===== src/rtl/mul_share_arbiter.sv =====
// mul_share_arbiter: shares one pipelined single-precision multiplier between
// two requesters. Each accepted operand pair is registered onto the multiplier
// inputs. A tag pipeline records which requester owns each in-flight result,
// so the result and its flags can be steered back to that requester.
//
// Handshake: a request transfers on a rising edge where reqN_valid and
// reqN_ready are both high. reqN_ready is a combinational grant, so it can
// depend on reqN_valid in the same cycle. Responses have no ready signal. An
// rspN_valid pulse is a single cycle long, and the requester must take the
// response in that cycle.
module mul_share_arbiter #(
  parameter int LAT = 3
) (
  input  logic        CLK,
  input  logic        RST,

  input  logic        req0_valid,
  output logic        req0_ready,
  input  logic [31:0] req0_x,
  input  logic [31:0] req0_y,
  input  logic [1:0]  req0_rmode,

  input  logic        req1_valid,
  output logic        req1_ready,
  input  logic [31:0] req1_x,
  input  logic [31:0] req1_y,
  input  logic [1:0]  req1_rmode,

  output logic        mul_Sx,
  output logic        mul_Sy,
  output logic [7:0]  mul_Ex,
  output logic [7:0]  mul_Ey,
  output logic [22:0] mul_Mx,
  output logic [22:0] mul_My,
  output logic [1:0]  mul_R_mode,

  input  logic        mul_Sz,
  input  logic [7:0]  mul_Ez,
  input  logic [22:0] mul_Mz,
  input  logic [4:0]  mul_flags,

  output logic        rsp0_valid,
  output logic [31:0] rsp0_z,
  output logic [4:0]  rsp0_flags,

  output logic        rsp1_valid,
  output logic [31:0] rsp1_z,
  output logic [4:0]  rsp1_flags,

  output logic        busy
);

  // last_grant holds the requester that won the most recent accept. A value
  // of 1 means requester 0 has priority at the next contention.
  logic           last_grant;
  logic           grant0;
  logic           grant1;
  logic           accept;
  logic [31:0]    sel_x;
  logic [31:0]    sel_y;
  logic [1:0]     sel_rmode;

  // Ownership tags. Entry 0 is loaded at the accept edge, and entry LAT lines
  // up with the multiplier result for that operation.
  logic [LAT:0]   tag_valid;
  logic [LAT:0]   tag_id;

  logic           ret0;
  logic           ret1;

  // Round-robin grant: a lone requester always wins, and under contention
  // the requester that did not win last time wins.
  always_comb begin
    grant0 = req0_valid && (!req1_valid || last_grant);
    grant1 = req1_valid && (!req0_valid || !last_grant);
  end

  assign req0_ready = grant0 && !RST;
  assign req1_ready = grant1 && !RST;
  assign accept     = req0_ready || req1_ready;

  // Operand mux that feeds the multiplier input registers.
  always_comb begin
    sel_x     = grant1 ? req1_x     : req0_x;
    sel_y     = grant1 ? req1_y     : req0_y;
    sel_rmode = grant1 ? req1_rmode : req0_rmode;
  end

  // Arbitration history. It changes only when an accept happens.
  always_ff @(posedge CLK or posedge RST) begin
    if (RST) begin
      last_grant <= 1'b1;
    end else if (accept) begin
      last_grant <= grant1;
    end
  end

  // Multiplier operand registers. The fields are split out on accept and
  // held otherwise, so the multiplier inputs do not toggle when idle.
  always_ff @(posedge CLK or posedge RST) begin
    if (RST) begin
      mul_Sx     <= 1'b0;
      mul_Sy     <= 1'b0;
      mul_Ex     <= 8'd0;
      mul_Ey     <= 8'd0;
      mul_Mx     <= 23'd0;
      mul_My     <= 23'd0;
      mul_R_mode <= 2'd0;
    end else if (accept) begin
      mul_Sx     <= sel_x[31];
      mul_Ex     <= sel_x[30:23];
      mul_Mx     <= sel_x[22:0];
      mul_Sy     <= sel_y[31];
      mul_Ey     <= sel_y[30:23];
      mul_My     <= sel_y[22:0];
      mul_R_mode <= sel_rmode;
    end
  end

  // Tag pipeline. It shifts every edge with no stall, mirroring the
  // fixed-latency multiplier. A reset empties it, so in-flight results are
  // never reported.
  always_ff @(posedge CLK or posedge RST) begin
    if (RST) begin
      tag_valid <= '0;
      tag_id    <= '0;
    end else begin
      tag_valid <= {tag_valid[LAT-1:0], accept};
      tag_id    <= {tag_id[LAT-1:0], grant1};
    end
  end

  // These decode which requester owns the result presented this cycle.
  assign ret0 = tag_valid[LAT] && !tag_id[LAT];
  assign ret1 = tag_valid[LAT] &&  tag_id[LAT];

  // Response registers for requester 0. The data holds after the valid
  // pulse ends.
  always_ff @(posedge CLK or posedge RST) begin
    if (RST) begin
      rsp0_valid <= 1'b0;
      rsp0_z     <= 32'd0;
      rsp0_flags <= 5'd0;
    end else begin
      rsp0_valid <= ret0;
      if (ret0) begin
        rsp0_z     <= {mul_Sz, mul_Ez, mul_Mz};
        rsp0_flags <= mul_flags;
      end
    end
  end

  // Response registers for requester 1. The data holds after the valid
  // pulse ends.
  always_ff @(posedge CLK or posedge RST) begin
    if (RST) begin
      rsp1_valid <= 1'b0;
      rsp1_z     <= 32'd0;
      rsp1_flags <= 5'd0;
    end else begin
      rsp1_valid <= ret1;
      if (ret1) begin
        rsp1_z     <= {mul_Sz, mul_Ez, mul_Mz};
        rsp1_flags <= mul_flags;
      end
    end
  end

  assign busy = (|tag_valid) || rsp0_valid || rsp1_valid;

endmodule


===== config.mk =====
export PLATFORM = ihp-sg13g2
export DESIGN_NAME = mul_share_arbiter
export DESIGN_NICKNAME = d
export VERILOG_FILES = /design/src/rtl/mul_share_arbiter.sv
export SDC_FILE = /design/constraint.sdc
export NUM_CORES = 1
export LEC_CHECK = 0
export BUFFER_PORTS_ARGS = -buffer_cell sg13g2_buf_4
export CORE_ASPECT_RATIO = 0.5
export CORE_MARGIN = 20
export CORE_UTILIZATION = 45
export DETAILED_ROUTE_END_ITERATION = 10
export PLACE_DENSITY = 0.75
export SYNTH_ARGS = -nofsm -noshare
export SYNTH_HDL_FRONTEND = slang
export SYNTH_SLANG_ARGS = --single-unit

===== constraint.sdc =====
create_clock -name CLK -period 5.3 [get_ports CLK]
set_clock_uncertainty 0.15 [all_clocks]
set_input_delay 1.06 -clock CLK [delete_from_list [all_inputs] [get_ports CLK]]
set_output_delay 1.06 -clock CLK [all_outputs]
set_load 0.05 [all_outputs]

==> flow_summary.toml, run 1 <==
[floorplanning]
taps = 0
fp.dieW_um = 284
start_util_pct = 46.8
pin_count = 318
core_um2 = 28500
rows = 31
die_y_um = 162
die_area_um2 = 45900

[sta]
hold_ws_ns = 0.0424
rsz0062_at_grt = "false"
setup_viol = 0
timing.final.max_slew_violations = 0
period_needed_ns = 3.04
relSlewSlack_pct = 87.5
drv_fanout = 1
hold_violations = 0
worstMarginPinSlew_ns = 0.312
fmax_mhz = 329
period_share_pct = 57.3
worst_slack_ns = 2.26
fin_setup_tns_ns = 0

[place]
dpl.hpwl_mm = 29.8
io_buffers = 317
placed_cells = 1019
dp_slack_ns = 2.21
postPlaceCellArea_um2 = 17800
gp_congestion = 0.557

[hold_path]
min_path_type = "flip-flop to flip-flop"
hp-start = "tag_id[2]"

[pwr]
leakagePower_uw = 0.764
clkPwrFrac_pct = 31.9
powerDensity_nw_per_um2 = 210
swShare_pct = 25.3
peakVddDrop_mv = 2.27
pwr-share-seq_pct = 45.4
p_sw_uw = 1030
share_comb_of_total_power_pct = 22.6
intPower_uw = 3040

[synthesis]
synth_area_leader_cell = "dfrbpq_1"
synth.cell_area_um2 = 13400
synth_seq_area_share_pct = 55.4
synthTopCellsByCount = "dfrbpq_1 (151), a21oi_1 (133), mux2_1 (74)"
synth_top_flop_cell = "dfrbpq_1"
syn_inst = 651
synth_compound_area_share_pct = 20.8
synth_xor_area_share_pct = 0
synth_comb_area_leader = "compound AO/OA/AOI/OAI gates"
synth_nets = 824
ys_ff_latch = 151
yosysTopAreaCellShare_pct = 55.4
yosysMostFrequentCell = "dfrbpq_1"
synth_cell_types = 21
yosys.area_share.simple_pct = 5.33
synth_area_leaders = "dfrbpq_1 (55%), mux2_1 (10%), a21oi_1 (9.0%)"
yosys_warnings = 1
synth.avg_cell_area_um2 = 20.5
synth_mux_area_share_pct = 10.1

[job]
cap_violations = 0

[route]
via_per_inst = 6.35
first_pass_iters = 4
routed_wl_mm = 36.3
wl_per_cell_um = 33.7
drt_iter0_markers = 399
ant_nets = 0
route.detailed.drc = 0
via_count = 6843

[setup_path]
worstSetupEndpointType = "primary output"
path_class = "input pin to primary output"
cp_data_required_time_ns = 4.09
reg2reg_setup_slack_ns = 3.72
critPathMaxFanout = 7
start_kind = "input pin"
arrival_ns = 1.83
r2r-start = "tag_valid[3]"
cp-startpoint = "RST"

[clock_network]
clk_latency_ns = 0.36
cts.sinks = 151
cts_buffers = 49
postCtsSetupBuffers = 0
cts_hold_buf = 0
cts_tree = "done"
clk_pin_slew_ns = 0.02
htree_levels = 5
cts_max_path_buffers = 3
root_buffer = "buf_8"
post_cts_resize_count = 0

[global_route]
grtUsageTotal_pct = 10.2
grt_pass1_wl_mm = 54.2
antenna_found_initial = 0
grt_max_degree = 17
overflow = 0
grt_pass1_vias = 7126

[layout]
layout-drive-gt1-share_pct = 34.3
final_area_um2 = 19300
multiInputGateArea_um2 = 4830
stdcell_count = 1077
seq_area_um2 = 7400
layout.nets = 1243
fillCellCount = 1306
synthToLayoutAreaGrowth_pct = 44.8
antenna_cells = 0

[outcome]
status = "finished, violations left"
violations = "fanout limit"
[worst paths after layout]
check                      cells past startpoint    endpoint
setup / recovery                               7  req0_ready
hold / removal                                 0   tag_id[3]
setup reg to reg                               5  rsp1_z[13]
hold reg to reg                                0   tag_id[3]
max in group asynchronous                     10  rsp0_z[26]
min in group asynchronous                      4   mul_Ex[3]
[registers in the layout (all words and copies together) (netlist names), 2 cells and up]
name / cells
mul_Ex: 8
mul_Ey: 8
mul_Mx: 23
mul_My: 23
mul_R_mode: 2
rsp0_flags: 5
rsp0_z: 32
rsp1_flags: 5
rsp1_z: 32
tag_id: 4
tag_valid: 4
[through the flow]
| step | total power [µW] | utilization, % |
|---|---|---|
| 6_report | 4070 | 67.8 |
| 5_1_grt | 4190 | 67.8 |
| 4_1_cts | 4090 | 67.8 |
| 3_5_place_dp | 2780 | 62.4 |
| 3_3_place_gp | 2770 | 62.4 |
| 2_1_floorplan | 2400 | - |
[cells by family after synthesis]
kind of cell    after synthesis
flops                       151
simple gates                 79
mux                          74
compound gates              266
buf+inv                      81
[cell type report]
class / count / area share [%]
repair buffers: 444 / 28.6
clock buffers: 49 / 7.78
flip-flops and latches: 151 / 38.3
multi-input cells: 419 / 25.0
clock inverters: 9 / 0.253
inverters: 5 / 0.178
[power groups by stage]
stage	Combinational, µW	Clock (µW)	Sequential, µW
finish	921	1300	1850
global route	966	1360	1860
CTS	928	1310	1850
detailed placement	925	0	1860
global placement	916	0	1850
floorplan	231	0	2170
[cell usage in the layout (no fill, tap or decap)]
cell | synthesis | routed
a21oi_1 | 133 | 133
a221oi_1 | 66 | 66
a22oi_1 | 1 | 1
and2_1 | 66 | 66
buf_1 | 18 | 127
buf_16 | 0 | 16
buf_4 | 16 | 317
buf_8 | 24 | 33
dfrbpq_1 | 151 | 151
inv_1 | 3 | 12
inv_2 | 1 | 1
inv_4 | 1 | 1
mux2_1 | 74 | 74
nand2_1 | 3 | 3
nand2b_2 | 1 | 1
nor2_1 | 4 | 4
nor2b_1 | 2 | 2
nor3_1 | 1 | 1
nor4_1 | 1 | 1
o21ai_1 | 66 | 66
or2_1 | 1 | 1
[critical path, stage by stage]
cell and delay, ns:
buf_4 0.06, buf_1 0.13, buf_1 0.17, inv_4 0.08, nand2_1 0.08, nor2_1 0.10, buf_4 0.15
[metal layers]
layer	global-route usage [%]	routed length, µm	vias up
Metal1	-	-	3378
Metal2	30.0	22500	3234
Metal4	1.14	2000	4
Metal5	0	1	-
Metal3	12.1	11800	227
Note: power is estimated with default switching activity, not from simulation.
==> run 2, diff against run 1 <==
--- a/config.mk
+++ b/config.mk
@@ -10,7 +10,7 @@
 export CORE_MARGIN = 20
 export CORE_UTILIZATION = 45
 export DETAILED_ROUTE_END_ITERATION = 10
-export PLACE_DENSITY = 0.75
+export PLACE_DENSITY = 0.78
 export SYNTH_ARGS = -nofsm -noshare
 export SYNTH_HDL_FRONTEND = slang
 export SYNTH_SLANG_ARGS = --single-unit
==> constraint.sdc (replaced) <==
create_clock -name CLK -period 2.4 [get_ports CLK]
set_clock_uncertainty 0.15 [all_clocks]
set_input_delay 0.48 -clock CLK [delete_from_list [all_inputs] [get_ports CLK]]
set_output_delay 0.48 -clock CLK [all_outputs]
set_load 0.05 [all_outputs]
==> run 2 against run 1 <==
Net effect:
- the flow still finishes with violations (fanout limit)
- die area unchanged
- sequential share of layout area fell by 0.10 points
- core utilization is 0.18 points higher
- sequential power grew 120%
- clock power is 120% higher
- via count fell by 0.32%
- non-clock buffer count is 3 higher
- combinational power rose by 120%
- cell count up 0.28%
- design area rose by 0.27%
==> flow_summary.toml, run 2 (synthesis gave the netlist of run 1 again) <==
[floorplanning]
die_area_um2 = 45900
die_y_um = 162
pin_count = 318
core_um2 = 28500
rows = 31
taps = 0
fp.dieW_um = 284
start_util_pct = 46.8

[clock_network]
postCtsSetupBuffers = 0
clk_pin_slew_ns = 0.02
clk_latency_ns = 0.36
post_cts_resize_count = 0
cts_max_path_buffers = 3
cts.sinks = 151
cts_hold_buf = 0
cts_tree = "done"
root_buffer = "buf_8"
htree_levels = 5
cts_buffers = 49

[route]
dr_wl_metal3_mm = 12.0
via_count = 6821
first_pass_iters = 4
drt_iter0_markers = 509
ant_nets = 0
dr_wl_metal4_mm = 1.27
wl_metal2_mm = 22.5
routed_wl_mm = 35.8
route.detailed.drc = 0
via_per_inst = 6.32
wl_per_cell_um = 33.2

[sta]
fmax_mhz = 565
rsz0062_at_grt = "false"
hold_violations = 0
drv_fanout = 1
setup_viol = 0
period_needed_ns = 1.77
fin_setup_tns_ns = 0
period_share_pct = 73.7
relSlewSlack_pct = 82.8
worst_slack_ns = 0.630
worstMarginPinSlew_ns = 0.430
timing.final.max_slew_violations = 0

[place]
dp_slack_ns = 0.484
dpl.hpwl_mm = 29.4
io_buffers = 317
gp_congestion = 0.540

[setup_path]
worstSetupEndpointType = "primary output"
arrival_ns = 1.14
path_class = "input pin to primary output"
crit_top_cell = "buf_4"
cp_data_required_time_ns = 1.77
cp_cell_sequence = "buf_4, inv_1, buf_1, nor3_1, buf_4"
critPathMaxFanout = 7
start_kind = "input pin"
critPathSlowestCell = "buf_4"
cp_slowest_stage_delay_ns = 0.17

[layout]
layout.nets = 1246
layout-drive-gt1-share_pct = 34.7
reg_top3 = "rsp0_z (32), rsp1_z (32)"
antenna_cells = 0
layout_common_cells = "buf_4 (318), dfrbpq_1 (151), a21oi_1 (133), buf_1 (124), mux2_1 (74)"
mostFrequentLayoutCell = "buf_4"
synthToLayoutAreaGrowth_pct = 45.2

[global_route]
overflow = 0
grt_pass1_wl_mm = 53.3
grt_pass1_vias = 7047
antenna_found_initial = 0
grt_max_degree = 17
grtUsageTotal_pct = 10.0

[pwr]
powerDensity_nw_per_um2 = 463
peakVddDrop_mv = 4.91
leakagePower_uw = 0.767
finalPower_uw = 8980

[outcome]
violations = "fanout limit"
status = "finished, violations left"

[hold_path]
min_path_type = "flip-flop to flip-flop"

[job]
cap_violations = 0
[run 2: layout make-up]
class	instances	area [µm²]
timing repair buffer	447	5580
clock inverter	9	49.0
inverter	5	34.5
multi-input combinational	419	4830
sequential	151	7400
clock buffer	49	1500
fill	1286	9130
[run 2: path summary, 6_finish.rpt]
check / startpoint / end / slack (ns) / cells after the start
worst max-delay path: req1_valid / req1_ready / 0.63 / 5
worst min-delay path: tag_id[2] / tag_id[3] / 0.03 / 0
worst max register to register: last_grant / mul_My[13] / 0.90 / 6
worst min register to register: tag_id[2] / tag_id[3] / 0.03 / 0
max in group asynchronous: RST / rsp0_z[15] / 0.99 / 6
min in group asynchronous: RST / mul_My[16] / 0.20 / 2
[run 2: worst max-delay path, delay by kind of cell]
kind / cells / cell delay [ns]
and+or+nand+nor: 1 / 0.14
buffers and inverters: 4 / 0.51
[run 2: routing by layer]
layer   GRT usage, %  up-vias  share of wire (%)
Metal2          29.7     3254                 63
Metal1             -     3382                  -
Metal3          12.1      183                 34
Metal4         0.479        2                3.5
Metal5             0        -                  0
[run 2: where the power goes]
group / internal [µW] / switching (µW)
combinational: 820 / 1220
sequential: 3910 / 168
clock: 1980 / 884
[run 2: stage by stage]
stage / util [%] / hold WS, ns / instance area (µm²) / cells
after global routing: 68.0 / 0.0189 / 19400 / 1080
after detailed placement: 62.5 / 0.0342 / 17800 / 1022
after floorplan: - / 0.0336 / 13400 / 651
final: 68.0 / 0.0341 / 19400 / 1080
after CTS: 68.0 / 0.00269 / 19400 / 1080
after global placement: 62.5 / 0.0345 / 17800 / 1022
==> run 3, diff against run 2 <==
==> constraint.sdc (replaced) <==
create_clock -name CLK -period 1.5 [get_ports CLK]
set_clock_uncertainty 0.15 [all_clocks]
set_input_delay 0.3 -clock CLK [delete_from_list [all_inputs] [get_ports CLK]]
set_output_delay 0.3 -clock CLK [all_outputs]
set_load 0.05 [all_outputs]
==> run 3 against run 2 <==
Net effect:
- the run still ends with fanout limit unresolved
- cell count rose by 12%
- die area did not move
- non-clock buffer count rose by 126
- core utilization rose by 7.2 points
- total power rose by 64%
- largest cell class is now non-clock buffers
==> flow_summary.toml, run 3 (synthesis gave the netlist of run 1 again) <==
[outcome]
status = "finished, violations left"
violations = "fanout limit"

[clock_network]
cts_buffers = 49
clk_pin_slew_ns = 0.03
cts_tree = "done"
root_buffer = "buf_8"
postCtsSetupBuffers = 0
cts_max_path_buffers = 3
htree_levels = 5
cts.sinks = 151
clk_latency_ns = 0.37

[setup_path]
cp_cell_sequence = "buf_4, dlygate4sd3_1, nand2_1, nor2_2, buf_8"
reg2reg_setup_slack_ns = 0.18
arrival_ns = 1.01
critPathTopFamily = "buffers and inverters"
cp_slowest_stage_delay_ns = 0.37
r2r-start = "last_grant"
critPathMaxFanout = 5
crit_buf_inv = 3
critPathSlowestCell = "dlygate4sd3_1"
cp.depth = 5
r2r_end = "mul_R_mode[0]"
rr_worst_depth = 5
worstSetupEndpointType = "primary output"
crit_end = "req0_ready"
cp-startpoint = "req0_valid"
start_kind = "input pin"
cp_data_required_time_ns = 1.05
path_class = "input pin to primary output"

[route]
via_per_inst = 6.45
first_pass_iters = 5
route.detailed.drc = 0
wl_metal2_mm = 25.0
ant_nets = 0
dr_wl_metal3_mm = 13.2
routed_wl_mm = 40.9
via_count = 7779
drt_iter0_markers = 876
wl_per_cell_um = 33.9
dr_wl_metal4_mm = 2.66

[place]
gp_congestion = 0.533
placed_cells = 1045
dpl.hpwl_mm = 30.1
io_buffers = 317

[floorplanning]
taps = 0
core_um2 = 28500
die_y_um = 162
pin_count = 318
start_util_pct = 46.8
die_area_um2 = 45900
rows = 31
fp.dieW_um = 284

[layout]
layout_common_cells = "buf_4 (320), dfrbpq_1 (151), a21oi_1 (133), buf_1 (119), dlygate4sd3_1 (103)"
antenna_cells = 0
synthToLayoutAreaGrowth_pct = 60.7
layout-drive-gt1-share_pct = 33.6
reg_top3 = "rsp0_z (32), rsp1_z (32)"
stdcell_count = 1206
mostFrequentLayoutCell = "buf_4"
layout.nets = 1372

[sta]
period_share_pct = 97.3
hold_violations = 0
fmax_mhz = 685
drv_fanout = 1
setup_viol = 0
relSlewSlack_pct = 89.9
rsz0062_at_grt = "false"
worstMarginPinSlew_ns = 0.253
fin_setup_tns_ns = 0
timing.final.max_slew_violations = 0
period_needed_ns = 1.46

[global_route]
grt_pass1_wl_mm = 60.6
antenna_found_initial = 0
grt_pass1_vias = 7608
grt_max_degree = 17
overflow = 0
grtUsageTotal_pct = 11.5

[job]
cap_violations = 0

[hold_path]
min_path_type = "input pin to flip-flop"

[pwr]
peakVddDrop_mv = 27.3
powerDensity_nw_per_um2 = 687
leakagePower_uw = 0.696
==> run 3: changes by cell type in the layout (fill, tap and decap cells not counted), moves of 2 or more <==
cell,delta
buf_8,+10
buf_1,-5
dlygate4sd3_1,+103
buf_2,+16
buf_4,+2
==> run 3: area by class of cell <==
type	count	area [µm²]
multi-input combinational	419	4840
clock buffer	49	1500
timing repair buffer	573	7630
fill	1086	7060
inverter	5	34.5
clock inverter	9	49.0
sequential	151	7400
==> run 3: metal layers <==
| layer | share of wire (%) | vias to the layer above | GRT usage, % |
|---|---|---|---|
| Metal5 | 0.10 | - | 0 |
| Metal4 | 6.5 | 8 | 0.661 |
| Metal3 | 32 | 400 | 13.1 |
| Metal2 | 61 | 3731 | 34.8 |
| Metal1 | - | 3640 | - |
==> run 3: worst min path at each step <==
stage | startpoint | endpoint | slack, ns | cells after the start
after global routing | tag_id[2] | tag_id[3] | 0.006 | 0
after floorplan | tag_id[0] | tag_id[1] | 0.03 | 0
after global placement | tag_id[1] | tag_id[2] | 0.04 | 0
after CTS | req0_y[2] | mul_My[2] | 0.001 | 3
final | req0_y[2] | mul_My[2] | 0.03 | 3
after detailed placement | tag_id[0] | tag_id[1] | 0.03 | 0
==> run 3: worst register-to-register path, stage by stage (launching register included) <==
cell and delay [ns]:
dfrbpq_1 0.19, nand2b_2 0.20, buf_4 0.14, buf_1 0.15, a221oi_1 0.20, a21oi_1 0.15
==> run 3: what timing repair did <==
item / in CTS / in global routing
resized for setup: 0 / 2
hold buffers: 103 / 0
hold endpoints to repair: 139 / 0
endpoints found under the setup margin: 0 / 1
==> run 3: metrics by stage <==
stage	util [%]	power, µW	hold WS (ns)	setup WS [ns]	cell area, µm²
final	75.2	14700	0.0294	0.0412	21500
after global routing	75.2	15200	0.00589	0.0238	21500
after CTS	75.2	14700	0.00124	0.0146	21400
after detailed placement	63.8	9890	0.0342	0.104	18200
after global placement	63.8	9830	0.0358	0.144	18200
after floorplan	-	8440	0.0336	0.0521	13400
==> run 3: power breakdown <==
| group | internal, µW | switching (µW) |
|---|---|---|
| combinational | 1500 | 2030 |
| clock | 3180 | 1480 |
| sequential | 6250 | 293 |
